**config.mk**
```make
export PLATFORM = asap7
export DESIGN_NAME = reg_loader
export DESIGN_NICKNAME = d
export VERILOG_FILES = /design/src/rtl/reg_loader.sv
export SDC_FILE = /design/constraint.sdc
export NUM_CORES = 1
export LEC_CHECK = 0
export BUFFER_PORTS_ARGS = -buffer_cell BUFx4_ASAP7_75t_R
export CORE_MARGIN = 1
export CORE_UTILIZATION = 51
export CORNER = BC
export DETAILED_ROUTE_END_ITERATION = 8
export PLACE_DENSITY = 0.86
export REMOVE_ABC_BUFFERS = 1
export SLEW_MARGIN = 20
export SYNTH_ARGS = -nofsm -noshare
export SYNTH_HDL_FRONTEND = slang
export SYNTH_SLANG_ARGS = --single-unit
export TNS_END_PERCENT = 30
```
**constraint.sdc**
```tcl
# times in ps, capacitances in fF
create_clock -name clk -period 210 [get_ports clk]
set_input_delay 42 -clock clk [delete_from_list [all_inputs] [get_ports clk]]
set_output_delay 42 -clock clk [all_outputs]
set_load 5 [all_outputs]
```
**src/rtl/reg_loader.sv**
```systemverilog
// Byte-stream to bank loader: packs byte pairs (high first) into words written to consecutive registers; 3 cycles/word (4 with verify).
// Stalls in HI/LO while in_valid is low (in_ready only in HI/LO); optional read-back check under REG_LOADER_VERIFY_EN.
module reg_loader #(
  parameter int NUM_REGS = 14,
  parameter int ADDR_W   = 4,
  parameter int DATA_W   = 16
) (
  input  logic              clk,
  input  logic              rst,
  input  logic              start,
  input  logic [ADDR_W-1:0] base_addr,
  input  logic [ADDR_W-1:0] count,
  input  logic              in_valid,
  input  logic [7:0]        in_data,
  output logic              in_ready,
  output logic              we,
  output logic [ADDR_W-1:0] addr_wr,
  output logic [DATA_W-1:0] wr_data,
  output logic [ADDR_W-1:0] addr_rd,
  input  logic [DATA_W-1:0] rd_data,
  output logic              busy,
  output logic              done,
  output logic              err
);

  typedef enum logic [2:0] {
    IDLE   = 3'd0,
    HI     = 3'd1,
    LO     = 3'd2,
    WRITE  = 3'd3,
    VERIFY = 3'd4,
    FIN    = 3'd5
  } state_t;

  localparam logic [ADDR_W:0]   N_REGS    = (ADDR_W+1)'(NUM_REGS);
  localparam logic [ADDR_W-1:0] LAST_ADDR = ADDR_W'(NUM_REGS - 1);

  state_t            state, state_nxt;
  logic [ADDR_W-1:0] cur_addr;
  logic [ADDR_W-1:0] remaining;
  logic [DATA_W-1:0] word;
  logic [ADDR_W-1:0] addr_wr_q;
  logic [DATA_W-1:0] wr_data_q;
  logic              err_q;
  logic              args_bad;
  logic              last_word;

  assign args_bad  = ({1'b0, base_addr} >= N_REGS) || ({1'b0, count} > N_REGS);
  assign last_word = (remaining == ADDR_W'(1));

  assign addr_wr = addr_wr_q;
  assign wr_data = wr_data_q;
  assign err     = err_q;

`ifdef REG_LOADER_VERIFY_EN
  assign addr_rd = cur_addr;
`else
  logic unused_rd;
  assign unused_rd = ^rd_data;
  assign addr_rd   = '0;
`endif

  always_ff @(posedge clk) begin
    if (rst) state <= IDLE;
    else     state <= state_nxt;
  end

  always_comb begin
    state_nxt = state;
    in_ready  = 1'b0;
    we        = 1'b0;
    done      = 1'b0;
    busy      = (state != IDLE);
    case (state)
      IDLE: begin
        if (start) begin
          if (args_bad || count == '0) state_nxt = FIN;
          else                         state_nxt = HI;
        end
      end
      HI: begin
        in_ready = 1'b1;
        if (in_valid) state_nxt = LO;
      end
      LO: begin
        in_ready = 1'b1;
        if (in_valid) state_nxt = WRITE;
      end
      WRITE: begin
        we = 1'b1;
`ifdef REG_LOADER_VERIFY_EN
        state_nxt = VERIFY;
`else
        state_nxt = last_word ? FIN : HI;
`endif
      end
      VERIFY: begin
        state_nxt = last_word ? FIN : HI;
      end
      FIN: begin
        done      = 1'b1;
        state_nxt = IDLE;
      end
      default: state_nxt = IDLE;
    endcase
  end

  // Write port registers are loaded on the LO handshake so they are valid during WRITE and hold afterwards.
  always_ff @(posedge clk) begin
    if (rst) begin
      cur_addr  <= '0;
      remaining <= '0;
      word      <= '0;
      addr_wr_q <= '0;
      wr_data_q <= '0;
      err_q     <= 1'b0;
    end else begin
      case (state)
        IDLE: begin
          if (start) begin
            err_q <= args_bad;
            if (!args_bad && count != '0) begin
              cur_addr  <= base_addr;
              remaining <= count;
            end
          end
        end
        HI: begin
          if (in_valid) word[DATA_W-1 -: 8] <= in_data;
        end
        LO: begin
          if (in_valid) begin
            word[7:0] <= in_data;
            addr_wr_q <= cur_addr;
            wr_data_q <= {word[DATA_W-1 -: 8], in_data};
          end
        end
`ifndef REG_LOADER_VERIFY_EN
        WRITE: begin
          cur_addr  <= (cur_addr == LAST_ADDR) ? '0 : cur_addr + ADDR_W'(1);
          remaining <= remaining - ADDR_W'(1);
        end
`endif
        VERIFY: begin
          if (rd_data != word) err_q <= 1'b1;
          cur_addr  <= (cur_addr == LAST_ADDR) ? '0 : cur_addr + ADDR_W'(1);
          remaining <= remaining - ADDR_W'(1);
        end
        default: ;
      endcase
    end
  end

endmodule

```
After elaboration in Yosys (flattened, before gate mapping). Index checks and enable logic that the tools add are counted.

Reduce and logical (&&, ||, !) cells: 17. Muxes and demuxes: 19. Multipliers: 0. Divide/modulo/power cells: 0. Add/subtract/negate cells: 2. Eq/ne operators: 13. Order comparisons: 2. Shifts and indexed selects: 0. Bitwise logic cells: 0.

Operators with widths (count): 4-bit 2-to-1 mux (5); 16-bit != test (1); 4-bit case mux with 2 select lines (2); 3-bit 2-to-1 mux (5); 3-bit case mux with 4 select lines (1); 2-bit != test, second input constant (5); 3-bit AND reduction (3); 3-bit by 2-bit == test with 1-bit output, second input constant (2); 3-bit == test, second input constant (2); 1-bit 2-to-1 mux (5); 4-bit by 1-bit adder with 4-bit output, second input constant (1); 4-bit by 1-bit == test with 1-bit output, second input constant (1); 4-bit == test, second input constant (1); 4-bit greater-or-equal comparator, second input constant (1); 4-bit greater-than comparator, second input constant (1); 4-bit zero test (1); 2-bit AND reduction (2); 2-bit nonzero test (2); 4-bit nonzero test (1); 2-bit OR reduction (2); 4-bit by 1-bit subtractor with 4-bit output, second input constant (1); 3-bit by 1-bit == test with 1-bit output, second input constant (1); 3-bit zero test (1); 3-bit nonzero test (1); 4 further kinds (5).

Bits in read-only memories: 0. Bits in latches: 0. Bits of input ports: 36. RAM bits: 0. Register bits after elaboration: 48. Memories kept: 0.

Logic depth before layout (Yosys ltp). Gate-level depths: netlist (run 1).

Depth after elaboration: 7. Gate-level depth with buffers: 8. Gate-level depth less buffers: 6.

Least setup slack after synthesis (run 1). Ideal clock, no wire load.

Path kind: register to register. Start: register state[0]. End: register cur_addr[2]. Data arrival time: 165.2 ps. Cell stages (with the launch flop): 8. Slack: 29.7 ps. Required time: 194.8 ps. Path buffers: 2. Path through: DFFHQNx1 BUFx6f AND3x1 INVx2 BUFx3 OA21x2 OAI21x1 OA211x2.

Cells in the longest elaborated chain, start to end: 4.

Ends and longest elaborated chain: from (decl) (line 38) `state_t state, state_nxt;`; from (signal assigned) (line 65) `else state <= state_nxt;`; 3-bit == test or 3-bit by 2-bit == test with 1-bit output (tied branches) (line 118) `case (state)`; 2-bit OR reduction (no line); 2-bit nonzero test (no line); 3-bit AND reduction (no line); to (signal assigned) (line 123) `cur_addr <= base_addr;`; to (signal assigned) (line 140) `cur_addr <= (cur_addr == LAST_ADDR) ? '0 : cur_addr + ADDR_W'(1);`; to (signal assigned) (line 146) `cur_addr <= (cur_addr == LAST_ADDR) ? '0 : cur_addr + ADDR_W'(1);`; to (decl) (line 39) `logic [ADDR_W-1:0] cur_addr;`.

Several ways; a longest one is shown, not always the timed one. A chain may end at the register's enable or synchronous reset.

Worst setup path after layout (run 1).
Start: register state[1]. End: output port in_ready.

Cells in the longest elaborated chain, start to end: 3.

Ends and longest elaborated chain: 3-bit by 2-bit == test with 1-bit output or 3-bit by 1-bit == test with 1-bit output (tied branches) (line 74) `case (state)`; 2-bit OR reduction (no line) (*); 1-bit 2-to-1 mux (*) (line 74); to (decl) (line 15) `output logic in_ready,`.

Every way passes the cells marked *; elsewhere a longest branch is shown, timed or not.

==> results of run 1 <==
worst max-delay path by stage:
stage | cells after the start | to | startpoint | slack [ps]
2_1_floorplan | 6 | remaining[2] | state[0] | -22
3_3_place_gp | 6 | remaining[0] | count[1] | 24
3_5_place_dp | 6 | remaining[0] | count[1] | 20
4_1_cts | 4 | in_ready | state[1] | -1
5_1_grt | 4 | in_ready | state[1] | -5
6_report | 4 | in_ready | state[1] | 1
what timing repair did:
action,CTS,global route
hold endpoints to repair,0,0
setup buffers,1,2
pin swaps,1,0
endpoints found under the setup margin,3,3
gates resized for setup,4,4
stage by stage:
| step | setup slack, ps | TNS (ps) | cells | power [mW] | hold slack [ps] |
|---|---|---|---|---|---|
| 2_1_floorplan | -21.7 | -64.2 | 232 | 0.509 | 36.7 |
| 3_3_place_gp | 23.8 | 0 | 360 | 0.573 | 45.6 |
| 3_5_place_dp | 20.3 | 0 | 360 | 0.575 | 45.4 |
| 4_1_cts | -1.15 | -1.15 | 369 | 0.770 | 14.8 |
| 5_1_grt | -4.90 | -4.90 | 371 | 0.793 | 13.9 |
| 6_report | 1.37 | 0 | 371 | 0.772 | 15.6 |
where the power goes:
part | internal (mW) | total, mW | switching (mW)
clock network | 0.108 | 0.202 | 0.0944
logic | 0.123 | 0.229 | 0.106
registers | 0.318 | 0.341 | 0.0229
per-layer routing:
metal / GRT usage (%) / up-vias
M2: 16.1 / 1200
M3: 14.2 / 138
M6: 0 / 0
M4: 3.20 / 38
M7: 0 / -
M5: 3.38 / 0
M1: - / 965
layout make-up:
| cell class | count | area [um^2] | share of cell area [%] |
|---|---|---|---|
| Multi-Input combinational cell | 154 | 17.0 | 42.1 |
| Sequential cell | 40 | 11.7 | 28.9 |
| Timing Repair Buffer | 73 | 7.32 | 18.1 |
| Tap cell | 58 | 1.69 | 4.19 |
| Inverter | 34 | 1.55 | 3.83 |
| Clock buffer | 8 | 0.948 | 2.35 |
| Tie cell | 4 | 0.175 | 0.434 |
state kept, by name (all words and copies together) (netlist names):
| register | cells |
|---|---|
| state | 3 |
| cur_addr | 4 |
| err | 1 |
| wr_data | 9 |
| word | 15 |
| remaining | 4 |
| addr_wr | 4 |
cell usage in the layout, fill, tap and decap left out, types with 2 or more instances in the layout:
cell type and n:
AND2x2 2, AND3x1 5, AND4x1 4, AO21x1 8
AO32x1 3, AOI21x1 4, BUFx12 2, BUFx2 5
BUFx3 13, BUFx4 58, BUFx4f 2, DFFHQNx1 39
INVx1 32, NAND2x1 27, NOR2x1 7, OA211x2 31
OA21x2 9, OAI21x1 4, OR2x2 10, OR3x1 2
OR4x1 9, TIELOx1 4, XNOR2x2 16
cell families (layout without fill, tap and decap cells):
group	count (synthesis)	in the layout
xor gates and xnor gates	17	17
and+or+nand+nor	72	72
other	1	4
DFF	40	40
buffers and inverters	63	115
AOI/OAI and AO/OA	65	65
==> impl_metrics.ini, run 1 <==
[critical_path]
cpLargestDelayFamily = flip-flops
r2r_slack_ps = 22
cp_max_fo = 5
crit_chain = BUFx3 > XOR2x2 > AND2x4 > BUFx6f
reg2reg_to = addr_wr[3]
required_ps = 168
crit_path_end_kind = output pin
ff2ff_path_depth = 7
cpMaxStageDelayCell = DFFHQNx1
cp_num_buf_inv = 2
crit_arrival_ps = 167
r2r_start = state[1]
crit_path_max_incr_delay_ps = 51
worstSetupPathType = flop to output pin
start_kind = flop

[drt]
routed_wl_um = 600
vias_per_cell = 6.31
wire_per_inst_um = 1.62
antenna_left = 0
highest_layer = M5
drt-pass1-iter-count = 4
m2Wirelength_um = 226
dr.first_iter.drc_count = 69
m4_length_um = 59
route.detailed.drc = 0
via_count = 2341
wl_m3_um = 277

[clock_network]
cts-htree-levels = 2
hold_buffers = 0
cts_root_buf = BUFx2
tritoncts = built
clk_pin_slew_worst_paths_ps = 26
clock_latency_ps = 39
clock_sinks = 40
cts_made_buffers = 5
cts_buffer_depth = 2

[floorplanning]
die-width_um = 10.0
num_rows = 29
die_h_um = 10.0
die_area_um2 = 100
core_um2 = 62.2
pin_count = 65
start_util_pct = 52.5

[sta]
finalCriticalPeriod_ps = 209
finClkSkew_ps = 2.94
finalHoldViolations = 0
slew_headroom_pct = 80.6
setup_viol = 0
rsz0062_at_grt = yes
fin_crit_sh_pct = 99.3
worst-slew-pin-transition_ps = 62.2
final-max-slew-violation-count = 0
fmax_mhz = 4790

[layout]
area_growth_syn_to_layout_pct = 23.6
utilization_pct = 64.9
fillerInstances = 330
layout.nets = 348
final_design_area_no_fill_um2 = 40.3
antenna_cells = 0
layout-drive-gt1-share_pct = 51.4

[global_route]
grt_max_degree = 22
grt_pass1_vias = 2209
grt_pass1_wl_um = 971
grtUsageTotal_pct = 7.54
grt_overflow_total = 0

[hold_path]
hold_path.class = input port to flop
hp-start = rst
hold_depth = 2
min_to = remaining[2]

[synth]
ys.flop_type = DFFHQNx1
yosysWarnings = 1
synth_area_leaders = DFFHQNx1 (36%), OA211x2 (11%), XNOR2x2 (7.9%), NAND2x1 (7.2%), BUFx2 (5.1%)
synth_area_per_cell_um2 = 0.126
synthSimpleGateAreaFrac_pct = 20.3
syn_area_um2 = 32.6
synth.distinct_cells = 33
synth-compound-area-share_pct = 23.2
yosys.area_share.adder_pct = 0
ys_async_sr_fraction_pct = 0
synth_top_cell_by_area = DFFHQNx1
ys_seq_area_share_pct = 35.7
yosys-top-cells-count = DFFHQNx1 (40), INVx1 (32), OA211x2 (31), NAND2x1 (27), BUFx2 (23)
synth_seq_cells = 40
synth_xor_xnor_area_share_pct = 8.36
synth_comb_area_leader = compound AO/OA/AOI/OAI gates
synth.most_common_cell = DFFHQNx1
netlist_instances = 258
synth_top_area_share_pct = 35.7

[placed_design]
dp_hpwl_um = 466
placed_cell_area_um2 = 39.0
numPortBuffers = 60
place_congestion = 0.507

[flow_run]
drv_cap = 0

[power_and_ir_drop]
leakage_nw = 27.9
ir_drop_v = 0.00452
power_per_cell_area_nw_per_um2 = 19100

[outcome]
status = complete, no violations
Note: power is estimated with default switching activity, not from simulation.
==> inputs of run 2 (changes only) <==
--- a/config.mk
+++ b/config.mk
@@ -7,10 +7,10 @@
 export LEC_CHECK = 0
 export BUFFER_PORTS_ARGS = -buffer_cell BUFx4_ASAP7_75t_R
 export CORE_MARGIN = 1
-export CORE_UTILIZATION = 51
+export CORE_UTILIZATION = 45
 export CORNER = BC
 export DETAILED_ROUTE_END_ITERATION = 8
-export PLACE_DENSITY = 0.86
+export PLACE_DENSITY = 0.78
 export REMOVE_ABC_BUFFERS = 1
 export SLEW_MARGIN = 20
 export SYNTH_ARGS = -nofsm -noshare
==> run 2 against run 1 <==
  * Critical endpoint unchanged
  * Global-route usage is 0.64 points lower
  * Sequential share of layout area is 0.073 points higher
  * Cell area is 0.25% lower
  * Critical path type unchanged
  * Largest power group unchanged
  * Critical path depth stayed put
  * Register-to-register slack improved by 7 ps
  * Setup slack improved by 3.0 ps
==> impl_metrics.ini, run 2 (same netlist as run 1, synthesis figures left out) <==
[layout]
layout-drive-gt1-share_pct = 51.1
fillerInstances = 385
final_common_cell = BUFx4
layout.nets = 346
area_growth_syn_to_layout_pct = 23.3
final_cell_mix = BUFx4 (59), DFFHQNx1 (39), INVx1 (32)
antenna_cells = 0
largest_reg_flops = 15
regMostFlops = word

[placed_design]
numPortBuffers = 60
place_congestion = 0.528
dp_hpwl_um = 474

[drt]
dr.first_iter.drc_count = 42
antenna_left = 0
vias_per_cell = 6.31
via_count = 2355
wire_per_inst_um = 1.60
routed_wl_um = 598
route.detailed.drc = 0
drt-pass1-iter-count = 3

[critical_path]
cp_max_fo = 8
crit_arrival_ps = 164
crit_path_end_kind = output pin
crit_chain = BUFx6f > XOR2x2 > AND2x2 > BUFx4f
crit_path_max_incr_delay_ps = 46
worstSetupPathType = flop to output pin
cpMaxStageDelayCell = DFFHQNx1
required_ps = 168
start_kind = flop
cpLargestDelayFamily = flip-flops
cp_num_buf_inv = 2

[clock_network]
clock_sinks = 40
cts_made_buffers = 5
cts-htree-levels = 2
tritoncts = built
clock_latency_ps = 40
cts_root_buf = BUFx2
cts_buffer_depth = 2
clk_pin_slew_worst_paths_ps = 27
hold_buffers = 0

[floorplanning]
die_area_um2 = 111
num_rows = 31
core_um2 = 71.0
pin_count = 65
die-width_um = 10.5
start_util_pct = 46.0
die_h_um = 10.5

[sta]
worst-slew-pin-transition_ps = 63.7
finalHoldViolations = 0
slew_headroom_pct = 80.1
setup_viol = 0
fin_crit_sh_pct = 97.9
rsz0062_at_grt = no
final-max-slew-violation-count = 0
setup_tns_ps = 0
finClkSkew_ps = 4.24
finalCriticalPeriod_ps = 206
fmax_mhz = 4860

[global_route]
grtUsageTotal_pct = 6.90
grt_pass1_vias = 2240
grt_pass1_wl_um = 995
grt_overflow_total = 0
grt_max_degree = 31

[flow_run]
drv_cap = 0

[power_and_ir_drop]
total_power_mw = 0.771
ir_drop_v = 0.00496
leakage_nw = 27.6
power_per_cell_area_nw_per_um2 = 19200

[outcome]
status = complete, no violations

[hold_path]
hold_path.class = input port to flop
run 2: final timing paths:
kind | slack [ps] | from | endpoint | cells after the start
min reg2reg | 47 | err | err | 2
max reg2reg | 29 | state[0] | cur_addr[2] | 6
min | 14 | rst | remaining[2] | 2
max | 4 | state[0] | in_ready | 4
run 2: what timing repair did:
action / in CTS / in global routing
pin swaps: 1 / 1
setup buffers: 0 / 2
resized for setup: 3 / 3
setup endpoints to repair: 3 / 3
run 2: final cells by class:
cell class	count	area, um^2	area share (%)
sequential	40	11.7	29.0
clock buffer	8	0.948	2.36
timing repair buffer	71	7.16	17.8
tie	4	0.175	0.435
inverter	34	1.55	3.84
multi-input combinational	154	16.9	42.1
tap	62	1.81	4.49
run 2: per-stage QoR:
stage                     util, %  hold slack, ps  cells  instance area [um^2]  setup slack, ps
after floorplan                 -            36.7    232                  30.3            -21.7
after global placement       54.9            45.6    363                  39.0             23.3
after detailed placement     54.9            46.2    363                  39.0             21.6
after CTS                    56.4            14.2    371                  40.0           -0.574
after global routing         56.7            13.0    373                  40.2            0.403
final                        56.7            14.5    373                  40.2             4.40
run 2: worst reg2reg max path, stage delays in order, from the launching register on:
cell and delay (ps):
DFFHQNx1 45, BUFx6f 19, OR3x2 28, BUFx3 18, AO22x2 31, OAI21x1 13
OA211x2 21
run 2: report_power, final:
part           total [mW]  switching (mW)  internal, mW
Clock               0.205          0.0966         0.108
Sequential          0.341          0.0228         0.318
Combinational       0.225           0.104         0.121
run 2: per-layer routing:
layer  GRT usage (%)  vias to the layer above  wire [um]
M1                 -                      961          -
M2              15.0                     1230        230
M6                 0                        0          0
M5              3.02                        0         41
M3              12.7                      121        272
M7                 0                        -          0
M4              3.16                       43         55
==> inputs of run 3 (changes only) <==
--- a/config.mk
+++ b/config.mk
@@ -11,6 +11,7 @@
 export CORNER = BC
 export DETAILED_ROUTE_END_ITERATION = 8
 export PLACE_DENSITY = 0.78
+export RECOVER_POWER = 25
 export REMOVE_ABC_BUFFERS = 1
 export SLEW_MARGIN = 20
 export SYNTH_ARGS = -nofsm -noshare
==> run 3 against run 2 <==
  * Die area stayed put
  * Fmax hardly changed
  * Sequential share of layout area hardly changed
  * Critical endpoint unchanged
  * Largest cell class unchanged
==> impl_metrics.ini, run 3 (same netlist as run 1, synthesis figures left out) <==
[sta]
finClkSkew_ps = 4.20
fin_crit_sh_pct = 97.9
finalHoldViolations = 0
setup_tns_ps = 0
fmax_mhz = 4860
final-max-slew-violation-count = 0
worst-slew-pin-transition_ps = 64.1
rsz0062_at_grt = no
setup_viol = 0
slew_headroom_pct = 80.0
finalCriticalPeriod_ps = 206

[global_route]
grt_max_degree = 31
grt_overflow_total = 0
grtUsageTotal_pct = 6.90
grt_pass1_vias = 2240
grt_pass1_wl_um = 995

[floorplanning]
die_h_um = 10.5
core_um2 = 71.0
die_area_um2 = 111
pin_count = 65
start_util_pct = 46.0
num_rows = 31
die-width_um = 10.5

[power_and_ir_drop]
total_power_mw = 0.770
power_per_cell_area_nw_per_um2 = 19200
p_seq_share_pct = 44.3
ir_drop_v = 0.00496
switching_power_mw = 0.224
p_comb_share_pct = 29.1
internal_power_mw = 0.546
leakage_nw = 27.5
pwr-share-clk_pct = 26.6
swShare_pct = 29.0

[clock_network]
clock_sinks = 40
hold_buffers = 0
cts_made_buffers = 5
clock_latency_ps = 40
cts_root_buf = BUFx2
cts-htree-levels = 2
tritoncts = built
clk_pin_slew_worst_paths_ps = 27
cts_buffer_depth = 2

[drt]
route.detailed.drc = 0
drt-pass1-iter-count = 3
antenna_left = 0
vias_per_cell = 6.32
via_count = 2356
wire_per_inst_um = 1.60
dr.first_iter.drc_count = 38
routed_wl_um = 598

[critical_path]
r2r_slack_ps = 28
required_ps = 168
startpoint = state[0]
crit_chain = BUFx6f > XOR2x2 > AND2x2 > BUFx4f
crit_path_end_kind = output pin
start_kind = flop
r2r_start = state[1]
crit_path_max_incr_delay_ps = 46
crit_arrival_ps = 164
cp_num_buf_inv = 2
worstSetupPathType = flop to output pin
cpMaxStageDelayCell = DFFHQNx1
cpLargestDelayFamily = flip-flops
ff2ff_path_depth = 6
cp_max_fo = 8
reg2reg_to = cur_addr[3]

[placed_design]
dp_hpwl_um = 474
numPortBuffers = 60
placed_cell_area_um2 = 39.0
place_congestion = 0.528
dp.cells = 363

[layout]
final_common_cell = BUFx4
largest_reg_flops = 15
layout.nets = 346
area_growth_syn_to_layout_pct = 23.2
antenna_cells = 0
final_cell_mix = BUFx4 (59), DFFHQNx1 (39), INVx1 (32)
final_cells = 373
regMostFlops = word
final_design_area_no_fill_um2 = 40.2
utilization_pct = 56.6
layout-drive-gt1-share_pct = 51.1

[hold_path]
hold_depth = 2
hp-start = rst
min_to = remaining[2]
hold_path.class = input port to flop

[flow_run]
drv_cap = 0

[outcome]
status = complete, no violations
-- run 3: cell types whose count changed in the layout (fill, tap and decap cells not counted) --
cell,before,now
BUFx2,5,8
BUFx3,10,7
-- run 3: layout make-up --
type | count | area [um^2]
fill | 386 | 30.8
multi-input combinational | 154 | 16.9
sequential | 40 | 11.7
timing repair buffer | 71 | 7.12
tap | 62 | 1.81
inverter | 34 | 1.55
clock buffer | 8 | 0.948
tie | 4 | 0.175
-- run 3: stage by stage --
stage | setup WS [ps] | hold WS [ps]
after floorplan | -21.7 | 36.7
after global placement | 23.3 | 45.6
after detailed placement | 21.6 | 46.2
after CTS | -0.574 | 14.2
after global routing | 0.407 | 13.0
final | 4.38 | 14.6
-- run 3: repair_timing --
item,4_1_cts,5_1_grt
resized for setup,3,3
pin swaps,1,1
endpoints found under the setup margin,3,3
setup buffers,0,2
-- run 3: how the worst max path moves through the flow --
stage | endpoint | slack, ps | cells past startpoint
after CTS | we | -0.6 | 4
after detailed placement | remaining[0] | 22 | 6
after global routing | in_ready | 0.4 | 4
final | in_ready | 4 | 4
after floorplan | remaining[2] | -22 | 6
after global placement | remaining[0] | 23 | 6
-- run 3: power groups by stage --
| stage | Combinational [mW] | Sequential [mW] | Clock, mW |
|---|---|---|---|
| after detailed placement | 0.222 | 0.352 | 0 |
| after floorplan | 0.156 | 0.353 | 0 |
| final | 0.224 | 0.341 | 0.205 |
| after global placement | 0.220 | 0.352 | 0 |
| after CTS | 0.223 | 0.341 | 0.207 |
| after global routing | 0.233 | 0.343 | 0.217 |
-- run 3: layer usage --
| layer | GRT usage (%) | routed length [um] | up-vias |
|---|---|---|---|
| M7 | 0 | 0 | - |
| M5 | 3.02 | 41 | 0 |
| M6 | 0 | 0 | 0 |
| M1 | - | - | 961 |
| M4 | 3.16 | 57 | 43 |
| M3 | 12.7 | 270 | 126 |
| M2 | 15.0 | 229 | 1226 |
